<file path="src/rtl/modulo_updown_counter_pkg.sv">
// Shared definitions for the modulo up/down counter: direction encoding,
// wrap-flag bundle and the parameter legality check.
package modulo_updown_counter_pkg;

  // Direction encoding on the dir input.
  localparam logic DIR_UP   = 1'b0;
  localparam logic DIR_DOWN = 1'b1;

  // Registered wrap pulses, always cleared together.
  typedef struct packed {
    logic ovf;
    logic unf;
  } wrap_flags_t;

  // MODULO must lie in 2 .. 2**BITS.
  function automatic bit modulo_legal(input int unsigned bits, input longint unsigned modulo);
    return (modulo >= 64'd2) && (modulo <= (64'd1 << bits));
  endfunction

endpackage

</file>
<file path="src/rtl/counter_prescaler.sv">
// Clock-enable prescaler: emits one tick every div+1 enabled cycles.
// Phase holds while ena is low; clr restarts the period.
module counter_prescaler #(
  parameter int PRE_BITS = 8
) (
  input  logic                clk,
  input  logic                rst,
  input  logic                ena,
  input  logic                clr,
  input  logic [PRE_BITS-1:0] div,
  output logic                tick
);

  logic [PRE_BITS-1:0] pre_cnt_q, pre_cnt_d;

  assign tick = ena & (pre_cnt_q == div);

  // Next phase; a phase left beyond a shrunken div restarts at 0 without a tick.
  always_comb begin
    pre_cnt_d = pre_cnt_q;
    if (clr) begin
      pre_cnt_d = '0;
    end else if (ena) begin
      if (pre_cnt_q >= div) begin
        pre_cnt_d = '0;
      end else begin
        pre_cnt_d = pre_cnt_q + 1'b1;
      end
    end
  end

  // Phase register with asynchronous reset.
  always_ff @(posedge clk or posedge rst) begin
    if (rst) begin
      pre_cnt_q <= '0;
    end else begin
      pre_cnt_q <= pre_cnt_d;
    end
  end

endmodule

</file>
<file path="src/rtl/modulo_updown_counter.sv">
// Modulo-N up/down counter with prescaled count enable, synchronous clear/load
// (with clamp), combinational terminal count and registered wrap pulses.
module modulo_updown_counter
  import modulo_updown_counter_pkg::*;
#(
  parameter int BITS     = 4,
  parameter int MODULO   = 2 ** BITS,
  parameter int PRE_BITS = 8
) (
  input  logic                clk,
  input  logic                rst,
  input  logic                ena,
  input  logic                clr,
  input  logic                load,
  input  logic [BITS-1:0]     load_val,
  input  logic                dir,
  input  logic [PRE_BITS-1:0] pre_div,
  output logic [BITS-1:0]     out,
  output logic                tc,
  output logic                ovf,
  output logic                unf
);

  if (BITS < 1 || PRE_BITS < 1) begin : gen_width_check
    $error("modulo_updown_counter: BITS and PRE_BITS must be >= 1");
  end
  if (!modulo_legal(BITS, MODULO)) begin : gen_modulo_check
    $error("modulo_updown_counter: MODULO must satisfy 2 <= MODULO <= 2**BITS");
  end

  // One extra bit so MODULO = 2**BITS is representable for the load clamp.
  localparam logic [BITS:0]   ModuloW = (BITS + 1)'(MODULO);
  localparam logic [BITS-1:0] MaxVal  = BITS'(MODULO - 1);

  logic [BITS-1:0] count_q, count_d;
  wrap_flags_t     flags_q, flags_d;
  logic            tick;
  logic            at_top, at_bottom;

  // Load also restarts the prescale period.
  counter_prescaler #(
    .PRE_BITS(PRE_BITS)
  ) u_prescaler (
    .clk (clk),
    .rst (rst),
    .ena (ena),
    .clr (clr | load),
    .div (pre_div),
    .tick(tick)
  );

  assign at_top    = (count_q == MaxVal);
  assign at_bottom = (count_q == '0);

  // Next count and wrap flags; priority clr > load > tick.
  always_comb begin
    count_d = count_q;
    flags_d = '0;
    if (clr) begin
      count_d = '0;
    end else if (load) begin
      count_d = ({1'b0, load_val} >= ModuloW) ? MaxVal : load_val;
    end else if (tick) begin
      if (dir == DIR_DOWN) begin
        if (at_bottom) begin
          count_d     = MaxVal;
          flags_d.unf = 1'b1;
        end else begin
          count_d = count_q - 1'b1;
        end
      end else begin
        if (at_top) begin
          count_d     = '0;
          flags_d.ovf = 1'b1;
        end else begin
          count_d = count_q + 1'b1;
        end
      end
    end
  end

  // Count and flag registers with asynchronous reset.
  always_ff @(posedge clk or posedge rst) begin
    if (rst) begin
      count_q <= '0;
      flags_q <= '0;
    end else begin
      count_q <= count_d;
      flags_q <= flags_d;
    end
  end

  // Terminal count is combinational so it can enable a cascaded stage this cycle.
  assign tc  = tick & ~clr & ~load & ((dir == DIR_UP) ? at_top : at_bottom);
  assign out = count_q;
  assign ovf = flags_q.ovf;
  assign unf = flags_q.unf;

endmodule

</file>
<file path="config.mk">
export PLATFORM = asap7
export DESIGN_NAME = modulo_updown_counter
export DESIGN_NICKNAME = d
export VERILOG_FILES = /design/src/rtl/modulo_updown_counter_pkg.sv /design/src/rtl/counter_prescaler.sv /design/src/rtl/modulo_updown_counter.sv
export SDC_FILE = /design/constraint.sdc
export NUM_CORES = 1
export LEC_CHECK = 0
export BUFFER_PORTS_ARGS = -buffer_cell BUFx2_ASAP7_75t_R
export CAP_MARGIN = 0
export CORE_UTILIZATION = 50
export CORNER = WC
export DETAILED_ROUTE_END_ITERATION = 7
export HOLD_SLACK_MARGIN = 10.0
export PLACE_DENSITY_LB_ADDON = 0.1
export REMOVE_ABC_BUFFERS = 1
export SLEW_MARGIN = 25
export SYNTH_ARGS = -nofsm -noshare
export SYNTH_HDL_FRONTEND = slang
export SYNTH_SLANG_ARGS = --single-unit
</file>
<file path="constraint.sdc">
# times in ps, capacitances in fF
create_clock -name clk -period 460 [get_ports clk]
set_input_delay 92 -clock clk [delete_from_list [all_inputs] [get_ports clk]]
set_output_delay 92 -clock clk [all_outputs]
set_load 1 [all_outputs]
</file>
# Word-level counts from Yosys, hierarchy flattened
# Index checks and enable logic that the tools add are counted.
[totals]
register_bits = 14
input_bits = 18
output_inout_bits = 7
wordCells = 37
[classes]
add_sub_neg = 3
order_cmp = 1
n_eq_ne = 2
muxes = 17
n_bitwise = 7
n_reduce_logical = 3
[ops]
columns = ["operator", "count"]
rows = [
  ["4-bit 2-to-1 mux", 6],
  ["8-bit 2-to-1 mux", 3],
  ["8-bit by 1-bit adder with 8-bit output (second input constant)", 1],
  ["8-bit == test", 1],
  ["8-bit >= comparator", 1],
  ["2-bit 2-to-1 mux", 3],
  ["1-bit 2-to-1 mux", 5],
  ["4-bit by 1-bit adder with 4-bit output (second input constant)", 1],
  ["1-bit AND", 4],
  ["4-bit == test (second input constant)", 1],
  ["4-bit zero test", 1],
  ["4-bit by 1-bit subtractor with 4-bit output (second input constant)", 1],
  ["3-bit nonzero test", 1],
  ["1-bit NOT", 2],
  ["2-bit nonzero test", 1],
  ["1-bit OR", 1],
]

# Logic depth before layout (Yosys ltp)
# Gate-level depths: netlist of the first run.
[depth]
depth_word = 6
depth_mapped = 7

# Hierarchy
# From an unflattened synthesis of the first run, not the netlist that was laid out.
[unflattened]
hier_cells = 140
hier_area_um2 = 17.525
[modules_own_cells]
columns = ["mod", "instances", "cells_each", "area_per_inst_um2", "seq_area_each_um2"]
rows = [
  ["counter_prescaler", 1, 86, 10.979, 3.033],
  ["modulo_updown_counter", 1, 54, 6.546, 2.274],
]

# Worst setup path after synthesis of the first run
# Ideal clock, no wire load.
[synth_path]
path_kind = "reg-to-output"
start = "register u_prescaler.pre_cnt_q[1]"
end = "output tc"
arrival_ps = 362.8
t_required_ps = 368.0
setup_slack_ps = 5.2
stages_incl_launch_ff = 7
path_buffers = 2
path_cell_list = "DFFASRHQNx1 > XNOR2x1 > OR5x1 > BUFx3 > NOR2x1 > OA211x2 > BUFx2"
[synth_between]
elab_chain_cells = 5
[synth_rtl]
columns = ["item", "line", "source"]
rows = [
  ["start: declaration", "counter_prescaler.sv:14", "logic [PRE_BITS-1:0] pre_cnt_q, pre_cnt_d;"],
  ["start signal: assignment", "counter_prescaler.sv:37", "pre_cnt_q <= pre_cnt_d;"],
  ["8-bit == test", "counter_prescaler.sv:16", "assign tick = ena & (pre_cnt_q == div);"],
  ["1-bit AND", "counter_prescaler.sv:16", ""],
  ["1-bit AND (3 in a row)", "modulo_updown_counter.sv:94", "assign tc = tick & ~clr & ~load & ((dir == DIR_UP) ? at_top : at_bottom);"],
  ["end: declaration", "modulo_updown_counter.sv:19", "output logic tc,"],
]
# No other way between the ends.

# Final worst setup path of the first run
[layout_path]
start = "register u_prescaler.pre_cnt_q[0]"
end = "output tc"
# The elaborated chain is that of the path after synthesis.

==> run metrics, run 1 <==
synthesis-to-layout area growth=23.2%; Ports=25; Post-Syn Area=~17 um2; post-placement setup slack=26.9 ps; Critical Path Max Stage Delay=roughly 100 ps; Final Cell Area=21.3 um2; Max Cap Violations=0; Initial Util=0.522; vias post-DR=about 1.3k; max_slew headroom=0.403; Setup crit end kind=primary output; pin count of the biggest net entering global routing=15; Post-DRT Antenna Nets=0; maximum vdd drop=just under 2 mV; 1st-iter DRT viols=49; Avg Cell Area, Syn=around 0.13 um2; die width=between 7 and 8 um; r2r endpoint=u_prescaler.pre_cnt_q[6]$_DFFE_PP0P_; critical path cell sequence=BUFx3 -> OAI21x1 -> OR5x1 -> NOR2x1 -> OA211x2 -> BUFx3; gr ovfl total=0; Pleak=231 nW; M2 usage=0.161; Reg clk slew, reported paths=43 ps; Hold Path End=out[0]$_DFFE_PP0P_; CTS buffer count=3; Worst-Margin Slew=191 ps; Clock H-tree levels=1; via density per instance=approximately 6.1; Setup-failing EPs final=1; R2R depth=8; vias in the first global route=between 1k and 1.5k; Yosys top cell by area=DFFASRHQNx1; count of TritonRoute iterations in the first routing pass=2; Most used DFF post-synth=DFFASRHQNx1; die area=around 62 um2; status=finished with violations; synth top area cells=DFFASRHQNx1, XNOR2x1, OA211x2; port bufs=24; CP most frequent cell=BUFx3; most frequent cells in the layout=BUFx2, INVx1, DFFASRHQNx1, TIEHIx1, OA211x2; WHS=approximately 37 ps; crit path DAT=387 ps; Worst-Skew Late Latency=roughly 63 ps; cell count after synthesis=approximately 130; hold path cells=2; CTS tree=built; Critical-path top delay cell=DFFASRHQNx1; CTS Buffer Depth=2; grt M3 use=0.137; reg2reg start=u_prescaler.pre_cnt_q[1]$_DFFE_PP0P_; M4 Use GR=0.0222; n_diodes=0; most common cell after layout, fill and taps aside=BUFx2; fraction of registers with async set/reset=1.00; nets=198; Max Slew Vio Count=0; DR WL/cell=roughly 1.5 um; placer congestion estimate=about 0.49; Unique masters post-synth=31; Post-Route WL=between 300 and 400 um; cts hold-fix bufs=0; first-pass GRT wire length=approximately 550 um; Std-Cell Rows=21; drt drc=0; busiest grt layer=M2; synth warn=1; layout cell share with drive strength beyond 1=0.425; critical path required time=~370 ps; share of the synthesized area in the top cell type=0.308; final worst-path cycle share=1.04; hpwl dp=roughly 260 um; Final Skew=about 4.6 ps; clock sinks=14; CP Max Fanout=3; Critical Path Source Type=register; total global-route track usage=0.0701; Crit Path Category=reg2out; Root Buffer=BUFx2; final worst path period need=479 ps; Power Density=between 2000 and 2500 nW/um2; Placed Area=around 21 um2; failing checks=setup timing; reg2reg setup slack=between 10 and 15 ps; maximum clock frequency=2090 MHz; post-synthesis register bit count=14; sequential-to-total area share from yosys stat=0.308; RSZ-0062 raised after global routing=yes; Hold Vio Cnt, Final=0; DIE HEIGHT=slightly below 8 um; Setup WS post-layout=-19.1 ps; Hold Startpoint=clr; min-delay worst type=in2reg; core footprint=around 33 um2
-- how the worst max path moves through the flow --
| stage | startpoint | end |
|---|---|---|
| after floorplan | u_prescaler.pre_cnt_q[1]$_DFFE_PP0P_ | tc |
| after global placement | pre_div[7] | out[1]$_DFFE_PP0P_ |
| after detailed placement | pre_div[7] | out[3]$_DFFE_PP0P_ |
| after CTS | u_prescaler.pre_cnt_q[1]$_DFFE_PP0P_ | tc |
| after global routing | u_prescaler.pre_cnt_q[3]$_DFFE_PP0P_ | tc |
| final | u_prescaler.pre_cnt_q[0]$_DFFE_PP0P_ | tc |
-- synthesized netlist by cell type, drive strengths merged (4+ instances only) --
cell type,n
AND2,7
AND3,5
AO21,4
AO32,5
BUF,12
DFFASRHQN,14
INV,20
NOR2,6
OA21,4
OA211,9
OR2,4
OR3,8
XNOR2,11
-- report_power, final --
group	internal, mW	total (mW)	switching (mW)	leakage, nW
sequential	0.0171	0.0178	0.000668	26.3
combinational	0.00633	0.0134	0.00682	199
clock	0.0109	0.0208	0.00984	6.13
total	0.0344	0.0519	0.0173	231
-- worst max-delay path, delay by kind of cell (launching register included) --
kind / cells / cell delay [ps]
AO/OA/AOI/OAI: 2 / 55
buffers and inverters: 2 / 60
flip-flops: 1 / 100
AND/OR/NAND/NOR: 2 / 108
-- per-stage QoR --
step	power, mW	util	TNS [ps]	instances
CTS	0.0522	0.643	-21.2	221
finish	0.0519	0.643	-19.1	221
global placement	0.0313	0.623	0	214
detailed placement	0.0314	0.623	0	214
global route	0.0537	0.643	-31.2	221
floorplan	0.0262	-	0	135
-- cells by family (layout without fill, tap and decap cells) --
family          after synthesis  count (layout)  synth area share
buf+inv                      32              64             0.116
other cells                   1              14           0.00254
simple gates                 43              43             0.237
flops                        14              14             0.308
compound gates               29              29             0.196
xor+xnor                     12              12             0.118
fa+ha+maj                     3               3            0.0228
-- layout make-up --
type                            instances  area (um2)
Clock buffer                            4       0.394
Sequential cell                        14        5.31
Timing Repair Buffer                   40        2.95
Tie cell                               14       0.612
Fill cell                             199        11.8
Tap cell                               42        1.22
Inverter                               20       0.875
Multi-Input combinational cell         87        9.90
-- repair_timing --
item / in CTS / in global routing
setup buffers: 3 / 0
pin swaps: 2 / 0
resized for setup: 1 / 0
setup endpoints to repair: 1 / 1
-- flip-flops by register name (all words and copies together) (netlist names) --
| register | flops |
|---|---|
| unf | 1 |
| u_prescaler.pre_cnt_q | 8 |
| ovf | 1 |
| out | 4 |
-- layer usage --
layer | up-vias | part of all wire | wire length [um]
M7 | - | 0 | 0
M6 | 0 | 0 | 0
M5 | 0 | 0.037 | 12
M4 | 13 | 0.096 | 31
M3 | 74 | 0.47 | 152
M2 | 730 | 0.39 | 127
M1 | 525 | - | -
(Power assumes the default switching activity.)
==> run 2: changes to the inputs <==
- clock period: 460 -> 430 ps (I/O delays scaled with it)
==> run 2 against run 1 <==
The flow still finishes with violations (setup timing); clock power rose by 5%; power increased by 7.9%; global-route usage grew 0.41 points; sequential share of layout area decreased by 1.1 points.
==> run metrics, run 2 (synthesis gave the netlist of run 1 again) <==
clock sinks=14 (unchanged); final worst path period need=about 480 ps; Root Buffer=BUFx2 (unchanged); core footprint=33.1 um2 (unchanged); hpwl dp=269 um (was 263 um); R2R depth=6 (was 8); 1st-iter DRT viols=24 (was 49); drt drc=0 (unchanged); Critical-path top delay cell=DFFASRHQNx1 (unchanged); Critical Path Max Stage Delay=110 ps (was 100 ps); Max Slew Vio Count=0 (unchanged); CTS Buffer Depth=2 (unchanged); Worst-Skew Late Latency=63 ps (about the same); Clock H-tree levels=1 (unchanged); reg2reg start=u_prescaler.pre_cnt_q[4]$_DFFE_PP0P_ (was u_prescaler.pre_cnt_q[1]$_DFFE_PP0P_); Critical Path Source Type=register (unchanged); min-delay worst type=in2reg (unchanged); r2r endpoint=u_prescaler.pre_cnt_q[1]$_DFFE_PP0P_ (was u_prescaler.pre_cnt_q[6]$_DFFE_PP0P_); CP Max Fanout=2 (was 3); port bufs=24 (unchanged); Hold Path End=out[0]$_DFFE_PP0P_ (unchanged); CTS tree=built (unchanged); maximum vdd drop=2.17 mV (was 1.98 mV); failing checks=setup timing (unchanged); most common cell after layout, fill and taps aside=BUFx2 (unchanged); Pleak=256 nW (was 231 nW); DIE HEIGHT=7.87 um (unchanged); die area=62.0 um2 (unchanged); nets=207 (was 198); WHS=30.8 ps (was 37.0 ps); Std-Cell Rows=21 (unchanged); Crit Path Category=reg2out (unchanged); Ports=25 (unchanged); gr ovfl total=0 (unchanged); pin count of the biggest net entering global routing=15 (unchanged); Worst-Margin Slew=183 ps (was 191 ps); Power Density=2520 nW/um2 (was 2440 nW/um2); Max Cap Violations=0 (unchanged); Reg clk slew, reported paths=43 ps (about the same); count of TritonRoute iterations in the first routing pass=4 (was 2); maximum clock frequency=2100 MHz; critical path cell sequence=XNOR2x1 -> OR5x1 -> NOR2x1 -> OA211x2 -> BUFx3 (was BUFx3 -> OAI21x1 -> OR5x1 -> NOR2x1 -> OA211x2 -> BUFx3); vias in the first global route=1385 (was 1319); final worst-path cycle share=1.11; Post-DRT Antenna Nets=0 (unchanged); crit path DAT=390 ps (was 387 ps); Setup TNS Final=-63.0 ps (was -19.1 ps); Hold Startpoint=clr (unchanged); Final Cell Area=22.2 um2 (was 21.3 um2); Setup WS post-layout=-45.6 ps (was -19.1 ps); max_slew headroom=0.428 (was 0.403); synthesis-to-layout area growth=28.9% (was 23.2%); n_diodes=0 (unchanged); critical path required time=344 ps (was 368 ps); reg2reg setup slack=-5 ps (was 12 ps); Placed Area=21.1 um2 (was 20.6 um2); Final Skew=4.83 ps (was 4.58 ps); Setup-failing EPs final=6 (was 1); hold path cells=2 (unchanged); total global-route track usage=0.0742 (was 0.0701); DR WL/cell=1.44 um (was 1.47 um); RSZ-0062 raised after global routing=yes (unchanged); Largest Register=u_prescaler.pre_cnt_q (unchanged); status=finished with violations (unchanged); first-pass GRT wire length=578 um (was 549 um); Initial Util=0.522 (unchanged); Setup crit end kind=primary output (unchanged); Post-Route WL=331 um (was 324 um); Largest register FFs=8 (unchanged); most frequent cells in the layout=BUFx2, INVx1, DFFASRHQNx1, TIEHIx1, OA211x2 (unchanged); via density per instance=5.82 (was 6.07); placer congestion estimate=0.513 (was 0.489); layout cell share with drive strength beyond 1=0.457 (was 0.425); vias post-DR=1338 (was 1342); CTS buffer count=3 (unchanged); Hold Vio Cnt, Final=0 (unchanged); die width=7.87 um (unchanged)
-- run 2: changes by cell type in the layout (fill, tap and decap cells not counted), sizes merged --
cell	change
BUF	+9
-- run 2: layer usage --
layer / vias to the layer above / routed length, um / track usage
M5: 0 / 12 / 0.0281
M7: - / 0 / 0
M2: 704 / 125 / 0.165
M4: 14 / 30 / 0.0222
M6: 0 / 0 / 0
M3: 77 / 163 / 0.149
M1: 543 / - / -
-- run 2: critical path, delay by kind of cell, from the launching register on --
kind,cells,cell delay (ps)
AND/OR/NAND/NOR,2,106
flip-flops,1,110
AO/OA/AOI/OAI,1,41
XOR/XNOR,1,42
buffers and inverters,1,26
-- run 2: final cells by class --
cell class / instances / area (um2)
clock buffer: 4 / 0.394
tie: 14 / 0.612
inverter: 20 / 0.875
sequential: 14 / 5.31
multi-input combinational: 87 / 9.91
timing repair buffer: 49 / 3.91
tap: 42 / 1.22
fill: 203 / 10.8
-- run 2: report_power, final --
part           switching [mW]  total [mW]  internal, mW  leakage, nW
Combinational         0.00738      0.0150       0.00740          224
Sequential           0.000752      0.0191        0.0183         26.3
Clock                  0.0102      0.0219        0.0117         6.13
Total                  0.0184      0.0560        0.0374          256
-- run 2: stage by stage --
step	util	std cells	total power [mW]	setup WS, ps
after floorplan	-	135	0.0281	4.98
after global routing	0.672	230	0.0578	-59.5
final	0.672	230	0.0560	-45.6
after CTS	0.665	228	0.0561	-52.0
after global placement	0.637	219	0.0338	3.24
after detailed placement	0.637	219	0.0340	1.65
-- run 2: what timing repair did --
item,in CTS,in global routing
hold endpoints to repair,0,0
hold buffers,0,0
setup buffers,5,4
pin swaps,7,9
resized for setup,8,2
setup endpoints to repair,1,8
-- run 2: worst max path at each step --
| stage | from | endpoint | depth (start not counted) |
|---|---|---|---|
| 6_report | u_prescaler.pre_cnt_q[1]$_DFFE_PP0P_ | tc | 5 |
| 4_1_cts | u_prescaler.pre_cnt_q[1]$_DFFE_PP0P_ | tc | 5 |
| 3_3_place_gp | pre_div[4] | out[1]$_DFFE_PP0P_ | 7 |
| 2_1_floorplan | u_prescaler.pre_cnt_q[1]$_DFFE_PP0P_ | tc | 4 |
| 3_5_place_dp | pre_div[4] | u_prescaler.pre_cnt_q[1]$_DFFE_PP0P_ | 6 |
| 5_1_grt | u_prescaler.pre_cnt_q[1]$_DFFE_PP0P_ | tc | 5 |
